`src/rtl/multicycle_cpu_if.sv`:
```
// Shared instruction/data memory port; an access completes at the edge where mem_req and mem_ready are both high.
// The master holds request fields stable until mem_ready; the slave may insert any number of wait cycles.
interface multicycle_cpu_if #(
  parameter int ADDR_W = 32
);
  logic              mem_req;
  logic              mem_we;
  logic [ADDR_W-1:0] mem_addr;
  logic [31:0]       mem_wdata;
  logic [31:0]       mem_rdata;
  logic              mem_ready;

  modport master (
    output mem_req, mem_we, mem_addr, mem_wdata,
    input  mem_rdata, mem_ready
  );

  modport slave (
    input  mem_req, mem_we, mem_addr, mem_wdata,
    output mem_rdata, mem_ready
  );
endinterface

```
`src/rtl/multicycle_cpu.sv`:
```
// Multi-cycle MIPS-subset core: j 2, beq/bne 3, R/addi/sw 4, lw 5 cycles with zero-wait memory.
// Each mem_ready wait cycle stalls FETCH/MEM by one cycle with the request held stable.
module multicycle_cpu #(
  parameter int              ADDR_W   = 32,
  parameter logic [ADDR_W-1:0] RESET_PC = '0
) (
  input  logic              clk,
  input  logic              rst,
  multicycle_cpu_if.master  mem,
  output logic [ADDR_W-1:0] pc_out,
  output logic              retire,
  output logic              halted,
  output logic              fault
);
  localparam logic [5:0] OP_RTYPE = 6'h00, OP_J  = 6'h02, OP_BEQ = 6'h04, OP_BNE  = 6'h05;
  localparam logic [5:0] OP_ADDI  = 6'h08, OP_LW = 6'h23, OP_SW  = 6'h2B, OP_HALT = 6'h3F;
  localparam logic [5:0] FN_ADD = 6'h20, FN_SUB = 6'h22, FN_AND = 6'h24, FN_OR = 6'h25, FN_SLT = 6'h2A;

  typedef enum logic [2:0] {S_FETCH, S_DECODE, S_EXEC, S_MEM, S_WB, S_HALT} state_e;

  state_e            state_q, state_d;
  logic [ADDR_W-1:0] pc_q, pc_d, tgt_q, tgt_d;
  logic [31:0]       ir_q, ir_d, a_q, a_d, b_q, b_d, alu_q, alu_d, mdr_q, mdr_d;
  logic              fault_q, fault_d;
  logic [31:0]       regs_q [32];

  logic [5:0]  opcode, funct;
  logic [4:0]  rs, rt, rd, wb_addr;
  logic [31:0] sext_imm, br_off, pc_ext, j_tgt, ea, r_res, wb_val;
  logic        legal, br_taken;
  logic        unused_ok;

  assign opcode   = ir_q[31:26];
  assign rs       = ir_q[25:21];
  assign rt       = ir_q[20:16];
  assign rd       = ir_q[15:11];
  assign funct    = ir_q[5:0];
  assign sext_imm = {{16{ir_q[15]}}, ir_q[15:0]};
  assign br_off   = {sext_imm[29:0], 2'b00};
  assign pc_ext   = 32'(pc_q);
  assign j_tgt    = {pc_ext[31:28], ir_q[25:0], 2'b00};
  assign ea       = a_q + sext_imm;
  assign br_taken = (a_q == b_q) ^ (opcode == OP_BNE);
  assign legal    = ((opcode == OP_RTYPE) && (funct inside {FN_ADD, FN_SUB, FN_AND, FN_OR, FN_SLT}))
                 || (opcode inside {OP_ADDI, OP_LW, OP_SW, OP_BEQ, OP_BNE});
  assign wb_addr  = (opcode == OP_RTYPE) ? rd : rt;
  assign wb_val   = (opcode == OP_LW) ? mdr_q : alu_q;
  // shamt and the PC bits below the jump region never influence results
  assign unused_ok = ^{ir_q[10:6], pc_ext[27:0], br_off, j_tgt};

  always_comb begin
    case (funct)
      FN_SUB:  r_res = a_q - b_q;
      FN_AND:  r_res = a_q & b_q;
      FN_OR:   r_res = a_q | b_q;
      FN_SLT:  r_res = {31'b0, $signed(a_q) < $signed(b_q)};
      default: r_res = a_q + b_q;
    endcase
  end

  always_ff @(posedge clk) begin
    if (rst) state_q <= S_FETCH;
    else     state_q <= state_d;
  end

  always_comb begin
    state_d = state_q;
    pc_d    = pc_q;
    ir_d    = ir_q;
    a_d     = a_q;
    b_d     = b_q;
    tgt_d   = tgt_q;
    alu_d   = alu_q;
    mdr_d   = mdr_q;
    fault_d = fault_q;
    case (state_q)
      S_FETCH: begin
        if (mem.mem_ready) begin
          ir_d    = mem.mem_rdata;
          pc_d    = pc_q + ADDR_W'(4);
          state_d = S_DECODE;
        end
      end
      S_DECODE: begin
        a_d   = regs_q[rs];
        b_d   = regs_q[rt];
        tgt_d = pc_q + br_off[ADDR_W-1:0];
        if (opcode == OP_HALT) begin
          state_d = S_HALT;
        end else if (opcode == OP_J) begin
          pc_d    = j_tgt[ADDR_W-1:0];
          state_d = S_FETCH;
        end else if (legal) begin
          state_d = S_EXEC;
        end else begin
          state_d = S_HALT;
          fault_d = 1'b1;
        end
      end
      S_EXEC: begin
        case (opcode)
          OP_RTYPE: begin alu_d = r_res;          state_d = S_WB; end
          OP_ADDI:  begin alu_d = a_q + sext_imm; state_d = S_WB; end
          OP_LW, OP_SW: begin
            alu_d = ea;
            if (ea[1:0] != 2'b00) begin
              state_d = S_HALT;
              fault_d = 1'b1;
            end else begin
              state_d = S_MEM;
            end
          end
          OP_BEQ, OP_BNE: begin
            if (br_taken) pc_d = tgt_q;
            state_d = S_FETCH;
          end
          default: begin state_d = S_HALT; fault_d = 1'b1; end
        endcase
      end
      S_MEM: begin
        if (mem.mem_ready) begin
          if (opcode == OP_SW) begin
            state_d = S_FETCH;
          end else begin
            mdr_d   = mem.mem_rdata;
            state_d = S_WB;
          end
        end
      end
      S_WB:    state_d = S_FETCH;
      default: state_d = state_q;
    endcase
  end

  always_ff @(posedge clk) begin
    if (rst) begin
      pc_q    <= RESET_PC;
      tgt_q   <= '0;
      ir_q    <= '0;
      a_q     <= '0;
      b_q     <= '0;
      alu_q   <= '0;
      mdr_q   <= '0;
      fault_q <= 1'b0;
      for (int i = 0; i < 32; i++) regs_q[i] <= '0;
    end else begin
      pc_q    <= pc_d;
      tgt_q   <= tgt_d;
      ir_q    <= ir_d;
      a_q     <= a_d;
      b_q     <= b_d;
      alu_q   <= alu_d;
      mdr_q   <= mdr_d;
      fault_q <= fault_d;
      // r0 is never written, so reads of it stay zero
      if (state_q == S_WB && wb_addr != 5'd0) regs_q[wb_addr] <= wb_val;
    end
  end

  always_comb begin
    mem.mem_req   = 1'b0;
    mem.mem_we    = 1'b0;
    mem.mem_addr  = pc_q;
    mem.mem_wdata = b_q;
    retire        = 1'b0;
    case (state_q)
      S_FETCH:  mem.mem_req = 1'b1;
      S_DECODE: retire = (opcode == OP_J);
      S_EXEC:   retire = (opcode == OP_BEQ) || (opcode == OP_BNE);
      S_MEM: begin
        mem.mem_req  = 1'b1;
        mem.mem_we   = (opcode == OP_SW);
        mem.mem_addr = alu_q[ADDR_W-1:0];
        retire       = mem.mem_ready && (opcode == OP_SW);
      end
      S_WB:     retire = 1'b1;
      default:  retire = 1'b0;
    endcase
    if (rst) begin
      mem.mem_req = 1'b0;
      retire      = 1'b0;
    end
  end

  assign pc_out = pc_q;
  assign halted = (state_q == S_HALT);
  assign fault  = fault_q;
endmodule

```
`src/flat_wrapper.sv`:
```
// flat-port wrapper written by rule: the top's interface ports become plain ports
module multicycle_cpu_flat 
#(
  parameter int              ADDR_W   = 32,
  parameter logic [ADDR_W-1:0] RESET_PC = '0
)
  (clk, rst, pc_out, retire, halted, fault, mem_mem_req, mem_mem_we, mem_mem_addr, mem_mem_wdata, mem_mem_rdata, mem_mem_ready);
  multicycle_cpu_if #(.ADDR_W(ADDR_W)) mem_i ();
  input  logic clk;
  input  logic rst;
  output logic [ADDR_W-1:0] pc_out;
  output logic retire;
  output logic halted;
  output logic fault;
  output wire logic [$bits(mem_i.mem_req)-1:0] mem_mem_req;
  output wire logic [$bits(mem_i.mem_we)-1:0] mem_mem_we;
  output wire logic [$bits(mem_i.mem_addr)-1:0] mem_mem_addr;
  output wire logic [$bits(mem_i.mem_wdata)-1:0] mem_mem_wdata;
  input wire logic [$bits(mem_i.mem_rdata)-1:0] mem_mem_rdata;
  input wire logic [$bits(mem_i.mem_ready)-1:0] mem_mem_ready;
  assign mem_mem_req = mem_i.mem_req;
  assign mem_mem_we = mem_i.mem_we;
  assign mem_mem_addr = mem_i.mem_addr;
  assign mem_mem_wdata = mem_i.mem_wdata;
  assign mem_i.mem_rdata = mem_mem_rdata;
  assign mem_i.mem_ready = mem_mem_ready;
  multicycle_cpu #(.ADDR_W(ADDR_W), .RESET_PC(RESET_PC)) u_core (.clk(clk), .rst(rst), .mem(mem_i), .pc_out(pc_out), .retire(retire), .halted(halted), .fault(fault));
endmodule
```
`config.mk`:
```
export PLATFORM = asap7
export DESIGN_NAME = multicycle_cpu_flat
export DESIGN_NICKNAME = d
export VERILOG_FILES = /design/src/rtl/multicycle_cpu_if.sv /design/src/rtl/multicycle_cpu.sv /design/src/flat_wrapper.sv
export SDC_FILE = /design/constraint.sdc
export NUM_CORES = 2
export LEC_CHECK = 0
export ABC_AREA = 1
export BUFFER_PORTS_ARGS = -buffer_cell BUFx2_ASAP7_75t_R
export CAP_MARGIN = 20
export CORE_ASPECT_RATIO = 0.6
export CORE_UTILIZATION = 47
export CORNER = WC
export CTS_CLUSTER_DIAMETER = 10
export DETAILED_ROUTE_END_ITERATION = 7
export GPL_TIMING_DRIVEN = 0
export MAX_ROUTING_LAYER = M5
export PLACE_DENSITY = 0.74
export REMOVE_ABC_BUFFERS = 1
export SETUP_SLACK_MARGIN = 40.0
export SYNTH_ARGS = -nofsm -noshare
export SYNTH_HDL_FRONTEND = slang
export SYNTH_SLANG_ARGS = --single-unit
export TNS_END_PERCENT = 50
```
`constraint.sdc`:
```
# times in ps, capacitances in fF
create_clock -name clk -period 840 [get_ports clk]
set_input_delay 168 -clock clk [delete_from_list [all_inputs] [get_ports clk]]
set_output_delay 168 -clock clk [all_outputs]
set_load 5 [all_outputs]
```
Word level (Yosys, flattened, before mapping)

Memory sizes are Yosys's and may differ from the RTL's. A register that Yosys moved wholly into a read port is not among the register bits.
Cells that the tools add are included.

Bits in writable memories: 1024
Output and inout bits: 101
Memories: 1
Logic and storage cells: 117
Bits in registers: 164

Bitwise operators: 5
Magnitude comparators: 1
Mux-type cells: 39
Equality and inequality tests: 28
Reductions and logical operators: 30
Add/sub/neg operators: 5

Memories:

| name          | words | width | read ports | clocked after memory_dff | wr ports | RTL line             | RTL |
|---|---|---|---|---|---|---|---|
| u_core.regs_q | 32    | 32    | 2          | 2                        | 32       | multicycle_cpu.sv:25 | `logic [31:0] regs_q [32];` |

Operator list:

| operator              | count |
|---|---|
| $mux 32               | 7 |
| $pmux 32 s4           | 1 |
| $add 32x32->32        | 3 |
| $pmux 32 s3           | 1 |
| $pmux 32 s2           | 1 |
| $eq 6x6->1 const B    | 8 |
| $add 32x3->32 const B | 1 |
| $and 32x32->32        | 1 |
| $eq 32x32->1          | 1 |
| $lt 32x32->1          | 1 |
| $or 32x32->32         | 1 |
| $reduce_or 32->1      | 1 |
| $sub 32x32->32        | 1 |
| $mux 28               | 1 |
| $mux 3                | 7 |
| $reduce_bool 5->1     | 4 |
| $pmux 3 s5            | 1 |
| $mux 1                | 14 |
| $ne 2x2->1 const B    | 7 |
| $eq 6x3->1 const B    | 2 |
| $reduce_and 6->1      | 2 |
| $mux 5                | 2 |
| $pmux 3 s3            | 1 |
| $reduce_bool 2->1     | 4 |
| 22 further kinds      | 35 |

Logic depth before layout (Yosys ltp)

Depth in word-level cells: 9
Depth in mapped cells: 17

Worst setup path after synthesis

Ideal clock, no wire load.

Path type: flip-flop to flip-flop
Start point: register u_core.b_q[18] (netlist: u_core.mem.mem_wdata[18]) (read register of u_core.regs_q)
End point: register u_core.alu_q[0]
Stages on the path, launching flop included: 17
Data required time: 830.8 ps
Arrival: 613.2 ps
Path buffers: 0
Slack: 217.6 ps
Cell sequence: DFFHQNx1 NOR2x2 INVx1 NAND2x1 NAND2x1 NOR2x1 AND2x2 INVx1 AOI21x1 AOI21x1 OA21x2 FAx1 INVx1 AND3x1 OR3x1 OA21x2 OA21x2

Longest elaborated chain between the ends: 3

Ends and longest elaborated chain:

| element              | RTL line              | RTL |
|---|---|---|
| from (decl)          | multicycle_cpu.sv:23  | `logic [31:0] ir_q, ir_d, a_q, a_d, b_q, b_d, alu_q, alu_d, mdr_q, mdr_d;` |
| $lt 32x32->1         | multicycle_cpu.sv:56  | `FN_SLT: r_res = {31'b0, $signed(a_q) < $signed(b_q)};` |
| $pmux 32 s4          | multicycle_cpu.sv:52  | `case (funct)` |
| $pmux 32 s2          | multicycle_cpu.sv:101 | `case (opcode)` |
| to (signal assigned) | multicycle_cpu.sv:152 | `alu_q <= alu_d;` |
| to (decl)            | multicycle_cpu.sv:23  |  |

Every way passes these cells.
A chain may end at the register's enable or synchronous reset.

==> summary by stage <==
Clock network
The number of buffers created by CTS is 58. The clock passes through at most 3 buffers. TritonCTS built the clock tree. The clock latency on the worst-skew pair is 145 ps. The H-tree was split into 2 levels.

The clock tree root driver cell is BUFx16f_ASAP7_75t_R. The clock sink count is between 1000 and 1500. Clock-pin slew was measured on the worst setup and hold paths at around 26 ps.

Worst setup path
The largest single stage delay on the critical path is 116 ps. The most prevalent standard cell on the critical path is BUFx12f_ASAP7_75t_R. The required time at the endpoint of the critical path is between 900 and 1000 ps. STA classifies the critical path endpoint as a flip-flop.

The reg-to-reg setup timing slack is -9 ps. The worst setup path is of the reg2reg kind. Among all stages on the critical path, the largest delay is contributed by DFFHQNx3_ASAP7_75t_R. Walking the worst path, the cells encountered are BUFx16f -> BUFx16f -> BUFx12f -> BUFx16f -> BUFx16f -> CKINVDCx20 -> NAND2x2 -> OAI21x1 -> BUFx3 -> AND2x4 -> BUFx12f -> BUFx12f -> BUFx12f -> AND3x4 -> AND2x6 -> NOR2x2 -> BUFx6f -> BUFx12f -> BUFx12f -> BUFx12f -> BUFx12f -> AO22x2. The arrival time of the worst setup path is 978 ps. The critical path startpoint category is a flip-flop. The maximum fanout encountered on the critical timing path is 7.

Timing
The max-slew violation count is 0. Of the available clock period, the critical path in the final layout requires 101.1%. Headroom to the max-slew limit came out at 24.71%. The final count of hold timing violations came to 0. The clock skew after layout is 21.33 ps. The setup slack of the critical path after layout is -9.041 ps. For the pin with the worst max-slew slack, the measured transition is 240.9 ps. The final-report setup violation count is 18. Setup repair after global routing could not meet its margin everywhere. Static timing analysis puts the maximum clock frequency at approximately 1200 MHz.

After layout, the minimum clock period comes to 849.0 ps.

Floorplanning
The row count is around 140. The die is ~65 um wide. The die extent in y is 39.69 um.

The area of the core is 2355 um2. The area of the die is 2573 um2. The effective utilization at floorplan is between 40 and 50%.

The boundary pin count is between 100 and 150.

Detailed routing
In the routed layout, each cell is associated on average with a via count of ~10. The post-detailed-route wirelength per cell is 4.054 um. The number of DRC markers after the initial detailed-route iteration is 2510. The remaining design rule violation count is 0.

The sum of routed wire length over all layers is around 39000 um. The detail route stage leaves a number of antenna-violating nets equal to 0. The first detailed-routing pass took 6 iterations. Summing over every cut layer, the via total after detailed routing is 95657.

Yosys
The portion of the post-synthesis area used by sequential elements is roughly a third. The count of cell types in the netlist is 45. For this run, asynchronously set or reset flops after synthesis account for 0%. The count of yosys warnings during synthesis is 1. Among all flip-flop cells after synthesis, the most frequent one is DFFHQNx1_ASAP7_75t_R. The most common cell in the synthesized netlist is DFFHQNx1_ASAP7_75t_R. DFFHQNx1_ASAP7_75t_R takes more of the synthesized area than any other cell. The netlist area before placement is roughly 1100 um2. A synthesized cell averages 0.1233 um2. The area share of the leading cell type in the synthesized netlist is between 30% and 40%. Yosys attributes the largest share of cell area to DFFHQNx1_ASAP7_75t_R 32%, AO21x1_ASAP7_75t_R 9.1%, OA21x2_ASAP7_75t_R 7.2%. Synthesis inferred 1220 register bits. The commonest cells after synthesis are 1220 x DFFHQNx1_ASAP7_75t_R, 1163 x AO21x1_ASAP7_75t_R, 1131 x INVx1_ASAP7_75t_R.

Counting every instance in the synthesized netlist gives 9029.

Layout
The number of fillers in the final layout is ~10000. The fraction of layout instances using a drive strength above 1 is just under 30%. The final instance count without filler cells is roughly 9500. The signed area change from the synthesized netlist to the final layout is 10.38%. The count of antenna diodes in the layout is 0. The final instance area is 1228 um2. In the final design database the tool counted approximately 9000 nets. For this run, the share of the core covered by cells in the final layout is around 52%.

Power and ir drop
The maximum ir drop on the vdd rail is 3298 uV. The standby leakage power is about 17 uW. The power per standard cell area is between 5000 and 6000 nW/um2.

Placement
The cell area after placement is 1147 um2. The half-perimeter wire length after placement is ~25000 um. The congestion estimate from routability-driven global placement came to 0.7393. The placed instance count is 9060. Port buffering added about 140 buffers.

Global routing
Entering global routing, the biggest net connects 95 pins. The first-pass GRT wire length is 52740 um. The remaining global-route overflow is 0. Across every metal layer, demand over resource in global routing totals between 20 and 25%. The number of global-route vias before repair is 77920.

Min path
The min-delay analysis places its worst path in the category in2reg.

Outcome
The final reports fail on setup timing. The run finished, with violations left.

Job
The total of max-cap violations is 0.
## logic make-up after synthesis
| kind of cell | synth area share [%] |
|---|---|
| compound gates | 41.66 |
| buf+inv | 10.77 |
| simple gates | 12.67 |
| flops | 31.97 |
| xor+xnor | 2.392 |
| fa+ha+maj | 0.5398 |
## critical path: cells and delay by family (launching register included)
| family | cells | cell delay, ps |
|---|---|---|
| buffers and inverters | 15 | 443 |
| AO/OA/AOI/OAI | 2 | 60 |
| flip-flops | 1 | 116 |
| AND/OR/NAND/NOR | 5 | 167 |
## state kept, by name (all words and copies together) (netlist names)
name	count
u_core.state_q	3
u_core.tgt_q	32
u_core.a_q	32
u_core.alu_q	32
u_core.ir_q	32
u_core.mem.mem_wdata	32
u_core.fault	1
u_core.pc_out	32
u_core.mdr_q	32
u_core.regs_q	992
## power breakdown
| group | switching, uW | leakage [uW] | internal [uW] | total (uW) |
|---|---|---|---|---|
| clock | 510 | 0.720 | 653 | 1160 |
| sequential | 103 | 3.10 | 1490 | 1600 |
| combinational | 2350 | 13.5 | 1820 | 4190 |
| total | 2960 | 17.3 | 3970 | 6950 |
## through the flow
step	setup TNS [ps]	hold slack, ps	setup WS [ps]	power (uW)
CTS	0	37.99	18.23	6687
finish	-54.74	47.71	-9.041	6947
detailed placement	-281253	77.81	-464.2	5491
global placement	-6937230	78.12	-6773	4878
global route	-63.49	43.52	-6.286	7033
floorplan	-3767750	75.79	-3784	4538
## placed cells by master (no fill, tap or decap), types with 65 or more instances in the layout
cell type	synthesis	layout
AND2x2_ASAP7_75t_R	153	151
AND3x1_ASAP7_75t_R	132	126
AO21x1_ASAP7_75t_R	1163	1147
AO221x1_ASAP7_75t_R	213	213
AO22x1_ASAP7_75t_R	540	518
AO22x2_ASAP7_75t_R	210	232
AOI21x1_ASAP7_75t_R	358	358
BUFx12f_ASAP7_75t_R	15	93
BUFx16f_ASAP7_75t_R	0	104
BUFx2_ASAP7_75t_R	806	371
BUFx24_ASAP7_75t_R	0	65
BUFx6f_ASAP7_75t_R	4	199
DFFHQNx1_ASAP7_75t_R	1220	1194
INVx1_ASAP7_75t_R	1131	1094
NAND2x1_ASAP7_75t_R	522	515
NAND3x1_ASAP7_75t_R	139	139
NOR2x1_ASAP7_75t_R	259	245
OA211x2_ASAP7_75t_R	170	170
OA21x2_ASAP7_75t_R	781	781
OAI21x1_ASAP7_75t_R	366	366
OAI22x1_ASAP7_75t_R	234	234
OR3x1_ASAP7_75t_R	164	164
XOR2x2_ASAP7_75t_R	120	120
## worst paths after layout
kind / from / endpoint / cells past startpoint
hold reg to reg: u_core.regs_q[12][21] / u_core.regs_q[12][21] / 1
setup / recovery: u_core.ir_q[16] / u_core.regs_q[3][18] / 22
setup reg to reg: u_core.ir_q[16] / u_core.regs_q[3][18] / 22
hold / removal: rst / u_core.pc_out[0] / 2
## per-layer routing
metal  up-vias  routed length [um]  global-route usage [%]
M7           -                   0                       -
M1       31530                   -                       -
M6           0                   0                       -
M4        1199                9127                   8.010
M5           0                1011                   2.052
M2       50992               12210                   42.24
M3       11936               16350                   30.34
## area by class of cell
class,count,area [um2],area share (%)
inverter,1148,53.77,4.377
clock inverter,23,3.470,0.2825
sequential,1220,356.2,29.00
timing repair inverter,5,0.5832,0.04748
tap,419,12.22,0.9946
clock buffer,86,30.41,2.476
multi-input combinational,5801,644.2,52.45
timing repair buffer,843,127.4,10.37
## repair_timing
action / in CTS / in global routing
endpoints found under the hold margin: 0 / 0
hold buffers: 0 / 0
gates resized for setup: 164 / 117
pin swaps: 88 / 46
gates cloned: 36 / 27
setup endpoints to repair: 1094 / 835
setup buffers: 127 / 171
No activity file was read; power rests on OpenSTA's default activity.
